===== src/rtl/bin_to_bcd8.sv =====
// Iterative shift-add-3 binary-to-BCD converter producing eight registered digits.
// Optional BCD_SIGNED_EN macro: treat bin_in as two's complement and report the sign on neg.
module bin_to_bcd8 #(
  parameter int BIN_W = 27
) (
  input  logic             clk,
  input  logic             rst_n,
  input  logic             start,
  input  logic [BIN_W-1:0] bin_in,
  output logic             busy,
  output logic             done,
  output logic             ovf,
  output logic             neg,
  output logic [3:0]       num0,
  output logic [3:0]       num1,
  output logic [3:0]       num2,
  output logic [3:0]       num3,
  output logic [3:0]       num4,
  output logic [3:0]       num5,
  output logic [3:0]       num6,
  output logic [3:0]       num7,
  output logic [1:0]       state_dbg
);

  localparam int CW = $clog2(BIN_W + 1);

  // Handshake: start is accepted only on an edge where state is IDLE and busy=0.
  // busy stays high from the accepting edge through the single-cycle done pulse;
  // start seen at any other time is dropped, never queued.
  typedef enum logic [1:0] {
    S_IDLE  = 2'd0,
    S_SHIFT = 2'd1,
    S_DONE  = 2'd2
  } state_t;

  state_t           state, state_nxt;
  logic [CW-1:0]    cnt;
  logic [BIN_W-1:0] opnd;
  logic [31:0]      scratch, adj;
  logic [31:0]      num_r;
  logic [BIN_W-1:0] mag;
  logic             ovf_in, ovf_pend;
  logic             accept;

  assign state_dbg = state;
  assign accept    = (state == S_IDLE) && !busy && start;

`ifdef BCD_SIGNED_EN
  logic sign, neg_pend, neg_r;
  // Negation wraps in BIN_W bits, so the most-negative input maps to 2^(BIN_W-1).
  assign sign = bin_in[BIN_W-1];
  assign mag  = sign ? (~bin_in + BIN_W'(1)) : bin_in;
  assign neg  = neg_r;
`else
  assign mag  = bin_in;
  assign neg  = 1'b0;
`endif

  assign ovf_in = (32'(mag) > 32'd99_999_999);

  always_comb begin
    adj = scratch;
    for (int i = 0; i < 8; i++) begin
      if (scratch[4*i +: 4] >= 4'd5) adj[4*i +: 4] = scratch[4*i +: 4] + 4'd3;
    end
  end

  always_comb begin
    state_nxt = state;
    case (state)
      S_IDLE:  if (accept) state_nxt = S_SHIFT;
      S_SHIFT: if (cnt == CW'(1)) state_nxt = S_DONE;
      S_DONE:  state_nxt = S_IDLE;
      default: state_nxt = S_IDLE;
    endcase
  end

  always_ff @(posedge clk) begin
    if (!rst_n) state <= S_IDLE;
    else        state <= state_nxt;
  end

  always_ff @(posedge clk) begin
    if (!rst_n) begin
      busy     <= 1'b0;
      done     <= 1'b0;
      ovf      <= 1'b0;
      ovf_pend <= 1'b0;
      cnt      <= '0;
      opnd     <= '0;
      scratch  <= '0;
      num_r    <= '0;
`ifdef BCD_SIGNED_EN
      neg_pend <= 1'b0;
      neg_r    <= 1'b0;
`endif
    end else begin
      case (state)
        S_IDLE: begin
          // IDLE with busy still set is the done cycle; it only clears the handshake.
          if (busy) begin
            busy <= 1'b0;
            done <= 1'b0;
          end else if (start) begin
            opnd     <= mag;
            scratch  <= '0;
            cnt      <= CW'(BIN_W);
            busy     <= 1'b1;
            ovf_pend <= ovf_in;
`ifdef BCD_SIGNED_EN
            neg_pend <= sign;
`endif
          end
        end
        S_SHIFT: begin
          {scratch, opnd} <= {adj[30:0], opnd, 1'b0};
          cnt             <= cnt - CW'(1);
        end
        S_DONE: begin
          num_r <= ovf_pend ? 32'h9999_9999 : scratch;
          ovf   <= ovf_pend;
          done  <= 1'b1;
`ifdef BCD_SIGNED_EN
          neg_r <= neg_pend;
`endif
        end
        default: ;
      endcase
    end
  end

  assign {num7, num6, num5, num4, num3, num2, num1, num0} = num_r;

endmodule

===== config.mk =====
export PLATFORM = ihp-sg13g2
export DESIGN_NAME = bin_to_bcd8
export DESIGN_NICKNAME = d
export VERILOG_FILES = /design/src/rtl/bin_to_bcd8.sv
export SDC_FILE = /design/constraint.sdc
export NUM_CORES = 1
export LEC_CHECK = 0
export ABC_CLOCK_PERIOD_IN_PS = 2000
export BUFFER_PORTS_ARGS = -buffer_cell sg13g2_buf_2
export CAP_MARGIN = 20
export CORE_MARGIN = 20
export CORE_UTILIZATION = 62
export CTS_CLUSTER_SIZE = 8
export DETAILED_ROUTE_END_ITERATION = 10
export PLACE_DENSITY = 0.84
export SLEW_MARGIN = 10
export SYNTH_ARGS = -nofsm -noshare
export SYNTH_HDL_FRONTEND = slang
export SYNTH_SLANG_ARGS = --single-unit

===== constraint.sdc =====
create_clock -name clk -period 2 [get_ports clk]
set_input_delay 0.2 -clock clk [delete_from_list [all_inputs] [get_ports clk]]
set_output_delay 0.2 -clock clk [all_outputs]
set_load 0.02 [all_outputs]

==> metrics.txt, run 1 <==
post-DP HPWL 13.14 mm; drt via density 5.970; Antenna Nets Post-Route 0; FF+latch count, synth 102; Synth top area share 0.5497; Num CTS Buffers 17; leakage dissipation 273.7 nW; PD cells 403.2 nW/um^2; Fillers 613; Max stage delay on crit path 270 ps; Hold WC Path Type input pin to register; fin. max-slew vios 0; DR pass1 iterations 4; crit-path cells or2_1 > nor2_1 > buf_2 > buf_1 > a22oi_1 > a21oi_1; clk sinks 102; initial antenna violation count 0; Setup-failing EPs final 0; Buffers on Ports 66; crit path kind register to register; slack of the critical path 586.7 ps; violated checks fanout limit; share of layout cells above drive strength 1 0.1236; Mapped Cells 545; Skew-Pair Late Insertion Delay 340 ps; final wirelength 16.95 mm; Crit Path Max Fanout 8; most frequent cells in the layout 102 x dfrbpq_1, 102 x tiehi, 68 x buf_2; Syn Area/Cell 16.68 um^2; Tap Cells 0; Final Util 0.7539; htree depth 4; overflow left after global routing 0; CP arrival 1620 ps; clk_skew 7.652 ps; MaxCap Viol Count 0; Initial Utilization 0.6440; post-synth cell types 31; Die W 161.1 um; Warnings, synthesis 1; vias 4346; P&R area growth vs syn 17.06%; largest net degree at the start of global routing 17; min Tclk post-route 1413 ps; crit path buf inv count 2; row cnt 31; Yosys top cell by area dfrbpq_1; Antenna diodes 0; Slew @ Worst Pin 310.1 ps; most area-consuming cells after synthesis dfrbpq_1 55%, a22oi_1 6.7%, o21ai_1 6.2%; Worst Path Required 2200 ps; All-Layer GR Usage 0.09017; Clock Path Buffers 2; Core Area 14120 um^2; highest clock rate 0.7076 GHz; Final Hold Viols 0; max-fanout violation count 1; period utilization 0.7067; register area 4997 um^2; DR iter-0 viols 356; drt drc 0; synthesized area 9092 um^2; CP endpoint kind register; first-pass GRT wire length 27.46 mm; status finished, violations left; CTS tree done; nets@finish 750; gpl congestion 0.4925; nature of the critical path startpoint register; # Post-CTS Setup Buffers 0; CP max stage cell nor2_1; root buf cell buf_4; sequential-to-total area share from yosys stat 0.5497; delay-heaviest family, CP simple AND/OR/NAND/NOR gates; post-place setup slack 629.7 ps; Setup TNS 0 ps; total power 0.004292 W; Multi-input gate area 3288 um^2; Post-CTS Hold Fix Bufs 0; clock slew at reported path FFs 40 ps; die area 25950 um^2; PostCTS Resize Cnt 0; RSZ-0062 raised after global routing false; Rel. slew slack 0.8763; number of global-route vias before repair 4251; I/O Pins 68; worst vdd ir 4.559 mV; Die Y 161.1 um; Avg WL per Cell 23.28 um
## tightest hold or removal path: stages
cell	delay (ps)
buf_2	90
nand3_1	50
o21ai_1	40
## final timing paths
path | start | cells past startpoint | endpoint | slack [ps]
max | state_dbg[0] | 6 | opnd[23] | 590
min reg2reg | opnd[25] | 2 | opnd[25] | 300
max reg2reg | state_dbg[0] | 6 | opnd[23] | 590
min | rst_n | 3 | scratch[1] | 80
## per-layer routing
metal / wire, um / vias up / track usage
Metal5: 1 / - / 0
Metal4: 858 / 2 / 0.003682
Metal3: 7053 / 180 / 0.1275
Metal2: 9031 / 1927 / 0.2442
Metal1: - / 2237 / -
## cell usage after synthesis
library cell / instances
nor3_1: 48
and4_1: 1
tiehi: 1
nor2b_1: 16
inv_1: 34
nor3_2: 1
o21ai_1: 62
nand2b_1: 3
nor4_1: 6
a21oi_1: 38
nand2_2: 1
buf_8: 5
buf_4: 5
nand4_1: 1
buf_1: 34
a22oi_1: 56
a221oi_1: 1
a21o_1: 11
buf_2: 18
inv_2: 1
nor2_1: 27
nand2_1: 26
and2_1: 3
xnor2_1: 7
or2_1: 2
mux2_1: 4
and3_1: 1
nand3_1: 27
nand2b_2: 2
tielo: 1
dfrbpq_1: 102
## cell families after synthesis
family,after synthesis,share of synthesized area
buf+inv,97,0.08723
flops,102,0.5497
simple gates,165,0.1587
other cells,2,0.001597
compound gates,168,0.1836
mux,4,0.007984
xor+xnor,7,0.01118
## through the flow
stage	instance area, um^2	instances	hold slack [ps]
final	10640	728	79.54
after global routing	10640	728	58.86
after detailed placement	10200	701	289.4
after CTS	10640	728	68.60
after floorplan	9825	646	273.0
after global placement	10200	701	283.2
## sequential cells by signal, indices dropped and copies added, names as in the netlist
signal     count
busy           1
cnt            5
done           1
num_r         32
opnd          27
ovf            1
ovf_pend       1
scratch       32
state_dbg      2
## power breakdown
group / internal, W / switching [W] / total, W
Clock: 0.000619 / 0.000501 / 0.00112
Combinational: 0.0000976 / 0.000199 / 0.000297
Sequential: 0.00284 / 0.0000310 / 0.00288
## layout make-up
cell class              instances  area share
repair buffers                117     0.09137
tie cells                     103     0.07024
multi-input cells             344      0.3089
clock inverters                10    0.005114
clock buffers                  17     0.03682
inverters                      35     0.01807
flip-flops and latches        102      0.4695
(Power assumes the default switching activity.)
==> inputs of run 2 (changes only) <==
--- a/config.mk
+++ b/config.mk
@@ -5,14 +5,14 @@
 export SDC_FILE = /design/constraint.sdc
 export NUM_CORES = 1
 export LEC_CHECK = 0
-export ABC_CLOCK_PERIOD_IN_PS = 2000
+export ABC_CLOCK_PERIOD_IN_PS = 1380
 export BUFFER_PORTS_ARGS = -buffer_cell sg13g2_buf_2
 export CAP_MARGIN = 20
 export CORE_MARGIN = 20
-export CORE_UTILIZATION = 62
+export CORE_UTILIZATION = 58
 export CTS_CLUSTER_SIZE = 8
 export DETAILED_ROUTE_END_ITERATION = 10
-export PLACE_DENSITY = 0.84
+export PLACE_DENSITY = 0.79
 export SLEW_MARGIN = 10
 export SYNTH_ARGS = -nofsm -noshare
 export SYNTH_HDL_FRONTEND = slang
==> constraint.sdc (replaced) <==
create_clock -name clk -period 1.38 [get_ports clk]
set_input_delay 0.138 -clock clk [delete_from_list [all_inputs] [get_ports clk]]
set_output_delay 0.138 -clock clk [all_outputs]
set_load 0.02 [all_outputs]
==> metrics.txt, run 2 (synthesis results as in run 1) <==
status finished, violations left; violated checks fanout limit; Fillers 761 (+24%); clock network fraction of design power 0.260 (about the same); final wirelength 16.88 mm (-0.40%); Max stage delay on crit path 230 ps (-40 ps); clock slew at reported path FFs 40 ps (about the same); hold path cells 3 (unchanged); Avg WL per Cell 22.96 um (-1.3%); post-DP HPWL 13.12 mm (-0.15%); Num CTS Buffers 17 (unchanged); Die Y 165.2 um (+2.5%); Core Area 15100 um^2 (+6.9%); RSZ-0062 raised after global routing false; fin. max-slew vios 0 (unchanged); nets@finish 757 (+0.93%); Rel. slew slack 0.8957 (+0.01943); PD cells 580.4 nW/um^2 (+44%); Setup-failing EPs final 0 (unchanged); Setup TNS 0 ps (unchanged); number of global-route vias before repair 4226 (-0.59%); Skew-Pair Late Insertion Delay 340 ps (about the same); CP arrival 1410 ps (-210 ps); hold path startpoint bin_in[24]; NetSw 0.001051 W (+44%); CP endpoint kind register; Worst Path Required 1590 ps (-610 ps); post-layout instance area 10720 um^2 (+0.72%); share of layout cells above drive strength 1 0.1279 (+0.004265); DR iter-0 viols 304 (-15%); Tap Cells 0 (unchanged); Worst R2R Path Depth 5 (-1); Initial Utilization 0.6023 (-0.04172); I/O Pins 68 (unchanged); most frequent cells in the layout 102 x dfrbpq_1, 102 x tiehi, 72 x buf_2; first-pass GRT wire length 27.35 mm (-0.39%); worst vdd ir 6.279 mV (+38%); Post-CTS Hold Fix Bufs 2 (+2); row cnt 32 (+3.2%); crit path buf inv count 1 (-1); max-fanout violation count 1 (unchanged); drt via density 5.848 (-2.0%); period utilization 0.8707 (+0.1640); overflow left after global routing 0 (unchanged); CP max stage cell dfrbpq_1; worst reg2reg startpoint state_dbg[0]; clk sinks 102 (unchanged); root buf cell buf_4; die area 27290 um^2 (+5.2%); Placed Cells 706 (+0.71%); Hold WC Path Type input pin to register; Final Instance Count excl. Fillers 735 (+0.96%); gpl congestion 0.4857 (-1.4%); DR pass1 iterations 5 (+1); Reg2Reg Setup Slack 180 ps (-410 ps); final hold slack 33.23 ps (-46.31 ps); sw frac 0.1690 (-0.001329); min Tclk post-route 1202 ps (-211.8 ps); largest net degree at the start of global routing 17 (unchanged); CTS tree done; clk_skew 6.698 ps (-0.9538 ps); highest clock rate 0.8323 GHz (+18%); Comb power frac 0.070 (about the same); Die W 165.2 um (+2.5%); Antenna Nets Post-Route 0 (unchanged); P&R area growth vs syn 17.90%; vias 4298 (-1.1%); RR Endpoint opnd[13]; placed inst area 10240 um^2 (+0.43%); biggest regs num_r x32, scratch x32, opnd x27; Clock Path Buffers 2 (unchanged); initial antenna violation count 0 (unchanged); Final Hold Viols 0 (unchanged); PostCTS Resize Cnt 0 (unchanged); leakage dissipation 315.7 nW (+15%); MaxCap Viol Count 0 (unchanged); Buffers on Ports 66 (unchanged); Seq pwr share 0.670 (about the same); Final Util 0.7101 (-0.04379); crit-path cells or2_1 > nor2_1 > buf_1 > a22oi_1 > a21oi_1; delay-heaviest family, CP simple AND/OR/NAND/NOR gates; Crit Path Max Fanout 8 (unchanged); hold endpoint opnd[24]; # Post-CTS Setup Buffers 0 (unchanged); htree depth 4 (unchanged); drt drc 0 (unchanged); All-Layer GR Usage 0.08736 (-0.002810); cell-internal power 0.005170 W (+45%); nature of the critical path startpoint register; crit path kind register to register; Slew @ Worst Pin 261.4 ps (-48.71 ps); Antenna diodes 0 (unchanged)
## run 2: per-stage QoR
stage	power (W)	setup WS (ps)
after floorplan	0.004512	356.0
after global placement	0.004622	241.3
after detailed placement	0.004638	196.1
after CTS	0.006248	176.9
after global routing	0.006427	68.72
final	0.006222	178.5
## run 2: worst max path at each step
stage / start / endpoint / slack, ps / cells after the start
after CTS: state_dbg[0] / opnd[13] / 180 / 5
after detailed placement: state_dbg[0] / opnd[13] / 200 / 5
final: state_dbg[0] / opnd[13] / 180 / 5
after global routing: state_dbg[0] / opnd[13] / 70 / 5
after floorplan: state_dbg[0] / num_r[13] / 360 / 7
after global placement: state_dbg[0] / opnd[15] / 240 / 5
## run 2: area by class of cell
type | instances | area, um^2 | share of cell area
clock buffer | 17 | 391.9 | 0.03656
clock inverter | 10 | 54.43 | 0.005078
inverter | 35 | 192.3 | 0.01794
multi-input combinational | 344 | 3288 | 0.3067
sequential | 102 | 4997 | 0.4661
tie | 103 | 747.5 | 0.06974
timing repair buffer | 124 | 1049 | 0.09783
## run 2: per-layer routing
layer / wire length, um / share of wire / track usage
Metal2: 9242 / 0.55 / 0.2329
Metal3: 7045 / 0.42 / 0.1276
Metal5: 0 / 0 / 0
Metal4: 592 / 0.035 / 0.001351
## run 2: power groups by stage
stage	Clock [W]	Combinational [W]	Sequential [W]
2_1_floorplan	0	0.000310	0.00420
3_3_place_gp	0	0.000411	0.00421
3_5_place_dp	0	0.000423	0.00422
4_1_cts	0.00165	0.000428	0.00417
5_1_grt	0.00176	0.000489	0.00417
6_report	0.00162	0.000436	0.00417
## run 2: tightest hold or removal path, stage by stage
cell     delay, ps
buf_2           60
a22oi_1         70
a21oi_1         60
==> inputs of run 3 (changes only) <==
--- a/config.mk
+++ b/config.mk
@@ -8,6 +8,7 @@
 export ABC_CLOCK_PERIOD_IN_PS = 1380
 export BUFFER_PORTS_ARGS = -buffer_cell sg13g2_buf_2
 export CAP_MARGIN = 20
+export CORE_ASPECT_RATIO = 0.6
 export CORE_MARGIN = 20
 export CORE_UTILIZATION = 58
 export CTS_CLUSTER_SIZE = 8
==> metrics.txt, run 3 (synthesis results as in run 1) <==
status finished, violations left; violated checks fanout limit; Final Hold Viols 0 (unchanged); vias 4388 (+2.1%); overflow left after global routing 0 (unchanged); Setup-failing EPs final 0 (unchanged); root buf cell buf_8; leakage dissipation 282.7 nW (-10%); Setup TNS 0 ps (unchanged); sw frac 0.1692 (+0.0002507); Rel. slew slack 0.8711 (-0.02468); clk_skew 5.417 ps (-1.281 ps); PD cells 657.0 nW/um^2 (+13%); Antenna Nets Post-Route 0 (unchanged); Reg2Reg Setup Slack 130 ps (-50 ps); CP arrival 1420 ps (about the same); period utilization 0.9077 (+0.03700); highest clock rate 0.7983 GHz (-4.1%); DR iter-0 viols 340 (+12%); # Post-CTS Setup Buffers 0 (unchanged); biggest regs num_r x32, scratch x32, opnd x27; I/O Pins 68 (unchanged); MaxCap Viol Count 0 (unchanged); htree depth 4 (unchanged); Die Y 137.0 um (-17%); largest net degree at the start of global routing 17 (unchanged); number of global-route vias before repair 4509 (+6.7%); Initial Utilization 0.6214 (+0.01912); worst vdd ir 6.435 mV (+2.5%); initial antenna violation count 0 (unchanged); final wirelength 18.24 mm (+8.1%); Slew @ Worst Pin 323.3 ps (+61.87 ps); fin. max-slew vios 0 (unchanged); Hold WC Path Type input pin to register; NetSw 0.001230 W (+17%); nets@finish 756 (-0.13%); most frequent cells in the layout 102 x dfrbpq_1, 102 x tiehi, 72 x buf_2; Buffers on Ports 66 (unchanged); Antenna diodes 0 (unchanged); drt drc 0 (unchanged); Clock Path Buffers 2 (unchanged); share of layout cells above drive strength 1 0.1294 (+0.001537); slack of the critical path 127.4 ps (-51.06 ps); Placed Cells 707 (+0.14%); hold path cells 3 (unchanged); All-Layer GR Usage 0.08953 (+0.002162); hold path startpoint bin_in[0]; GR peak layer Metal2; Core Area 14630 um^2 (-3.1%); crit path kind register to register; crit-path cells inv_2 > nor2_1 > buf_1 > buf_1 > a22oi_1 > a21oi_1; Num CTS Buffers 17 (unchanged); Final Instance Count excl. Fillers 734 (-0.14%); RSZ-0062 raised after global routing false; CP endpoint kind register; Metal3 Track Usage GR 0.1442 (+0.01656); clock network fraction of design power 0.362 (+0.102); most used cell, CP buf_1; worst reg2reg startpoint state_dbg[0]; post-place setup slack 141.3 ps (-54.85 ps); drt via density 5.978 (+2.2%); P&R area growth vs syn 21.73%; clock slew at reported path FFs 30 ps (about the same); CP max stage cell dfrbpq_1; row cnt 24 (-25%); min Tclk post-route 1253 ps (+51.06 ps); delay-heaviest family, CP buffers and inverters; Skew-Pair Late Insertion Delay 300 ps (-40 ps); Worst R2R Path Depth 6 (+1); CTS tree done; Seq pwr share 0.575 (-0.095); post-DP HPWL 13.80 mm (+5.1%); crit path buf inv count 3 (+2); Global Route Metal4 Usage 0 (-0.001351); nature of the critical path startpoint register; grt Metal2 use 0.2228 (-0.01006); Max stage delay on crit path 270 ps (+40 ps); total power 0.007271 W (+17%); die area 27620 um^2 (+1.2%); first-pass GRT wire length 29.06 mm (+6.2%); gpl congestion 0.5075 (+4.5%); clk sinks 102 (unchanged); Avg WL per Cell 24.85 um (+8.2%); max-fanout violation count 1 (unchanged); Die W 201.6 um (+22%); hold endpoint opnd[0]; cell-internal power 0.006041 W (+17%); final hold slack 49.88 ps (+16.65 ps); Worst Path Required 1540 ps (-50 ps); DR pass1 iterations 4 (-1); Crit Path Max Fanout 8 (unchanged); Comb power frac 0.063 (-0.007); RR Endpoint opnd[7]; Tap Cells 0 (unchanged)
-- run 3: changes by cell type in the layout (fill, tap and decap cells not counted), sizes merged --
| cell | previous run | this run |
|---|---|---|
| buf | 139 | 140 |
| dlygate4sd3 | 2 | 0 |
-- run 3: power groups by stage --
stage          combinational (W)  sequential (W)  clock [W]
6_report                0.000456         0.00418    0.00264
5_1_grt                 0.000505         0.00418    0.00277
4_1_cts                 0.000441         0.00418    0.00267
3_5_place_dp            0.000434         0.00422          0
3_3_place_gp            0.000421         0.00421          0
2_1_floorplan           0.000310         0.00420          0
-- run 3: cell type report --
cell class	count	area (um^2)
Clock buffer	17	749.3
Clock inverter	10	54.43
Fill cell	661	3563
Inverter	35	192.3
Multi-Input combinational cell	344	3288
Sequential cell	102	4997
Tie cell	103	747.5
Timing Repair Buffer	123	1040
-- run 3: through the flow --
step                  util  cell area, um^2
floorplan                -             9825
global placement    0.7014            10260
detailed placement  0.7014            10260
CTS                 0.7563            11070
global route        0.7564            11070
finish              0.7564            11070
-- run 3: worst max-delay path by stage --
stage | cells past startpoint | endpoint | slack [ps] | from
4_1_cts | 7 | opnd[22] | 140 | state_dbg[1]
3_3_place_gp | 7 | opnd[22] | 230 | state_dbg[1]
2_1_floorplan | 7 | num_r[13] | 360 | state_dbg[0]
5_1_grt | 7 | opnd[23] | 40 | state_dbg[1]
3_5_place_dp | 7 | opnd[22] | 140 | state_dbg[1]
6_report | 6 | opnd[7] | 130 | state_dbg[0]
-- run 3: repair_timing --
action                     4_1_cts  5_1_grt
hold buffers                     0        0
resized for setup                0        1
setup endpoints to repair        0        8
-- run 3: layer usage --
layer / vias up / wire length [um]
Metal5: - / 0
Metal4: 0 / 440
Metal3: 110 / 8140
Metal2: 2036 / 9661
Metal1: 2242 / -
-- run 3: worst min-delay path, cell delays in order --
cell and delay (ps):
buf_2 60, a22oi_1 70, nor2_1 40
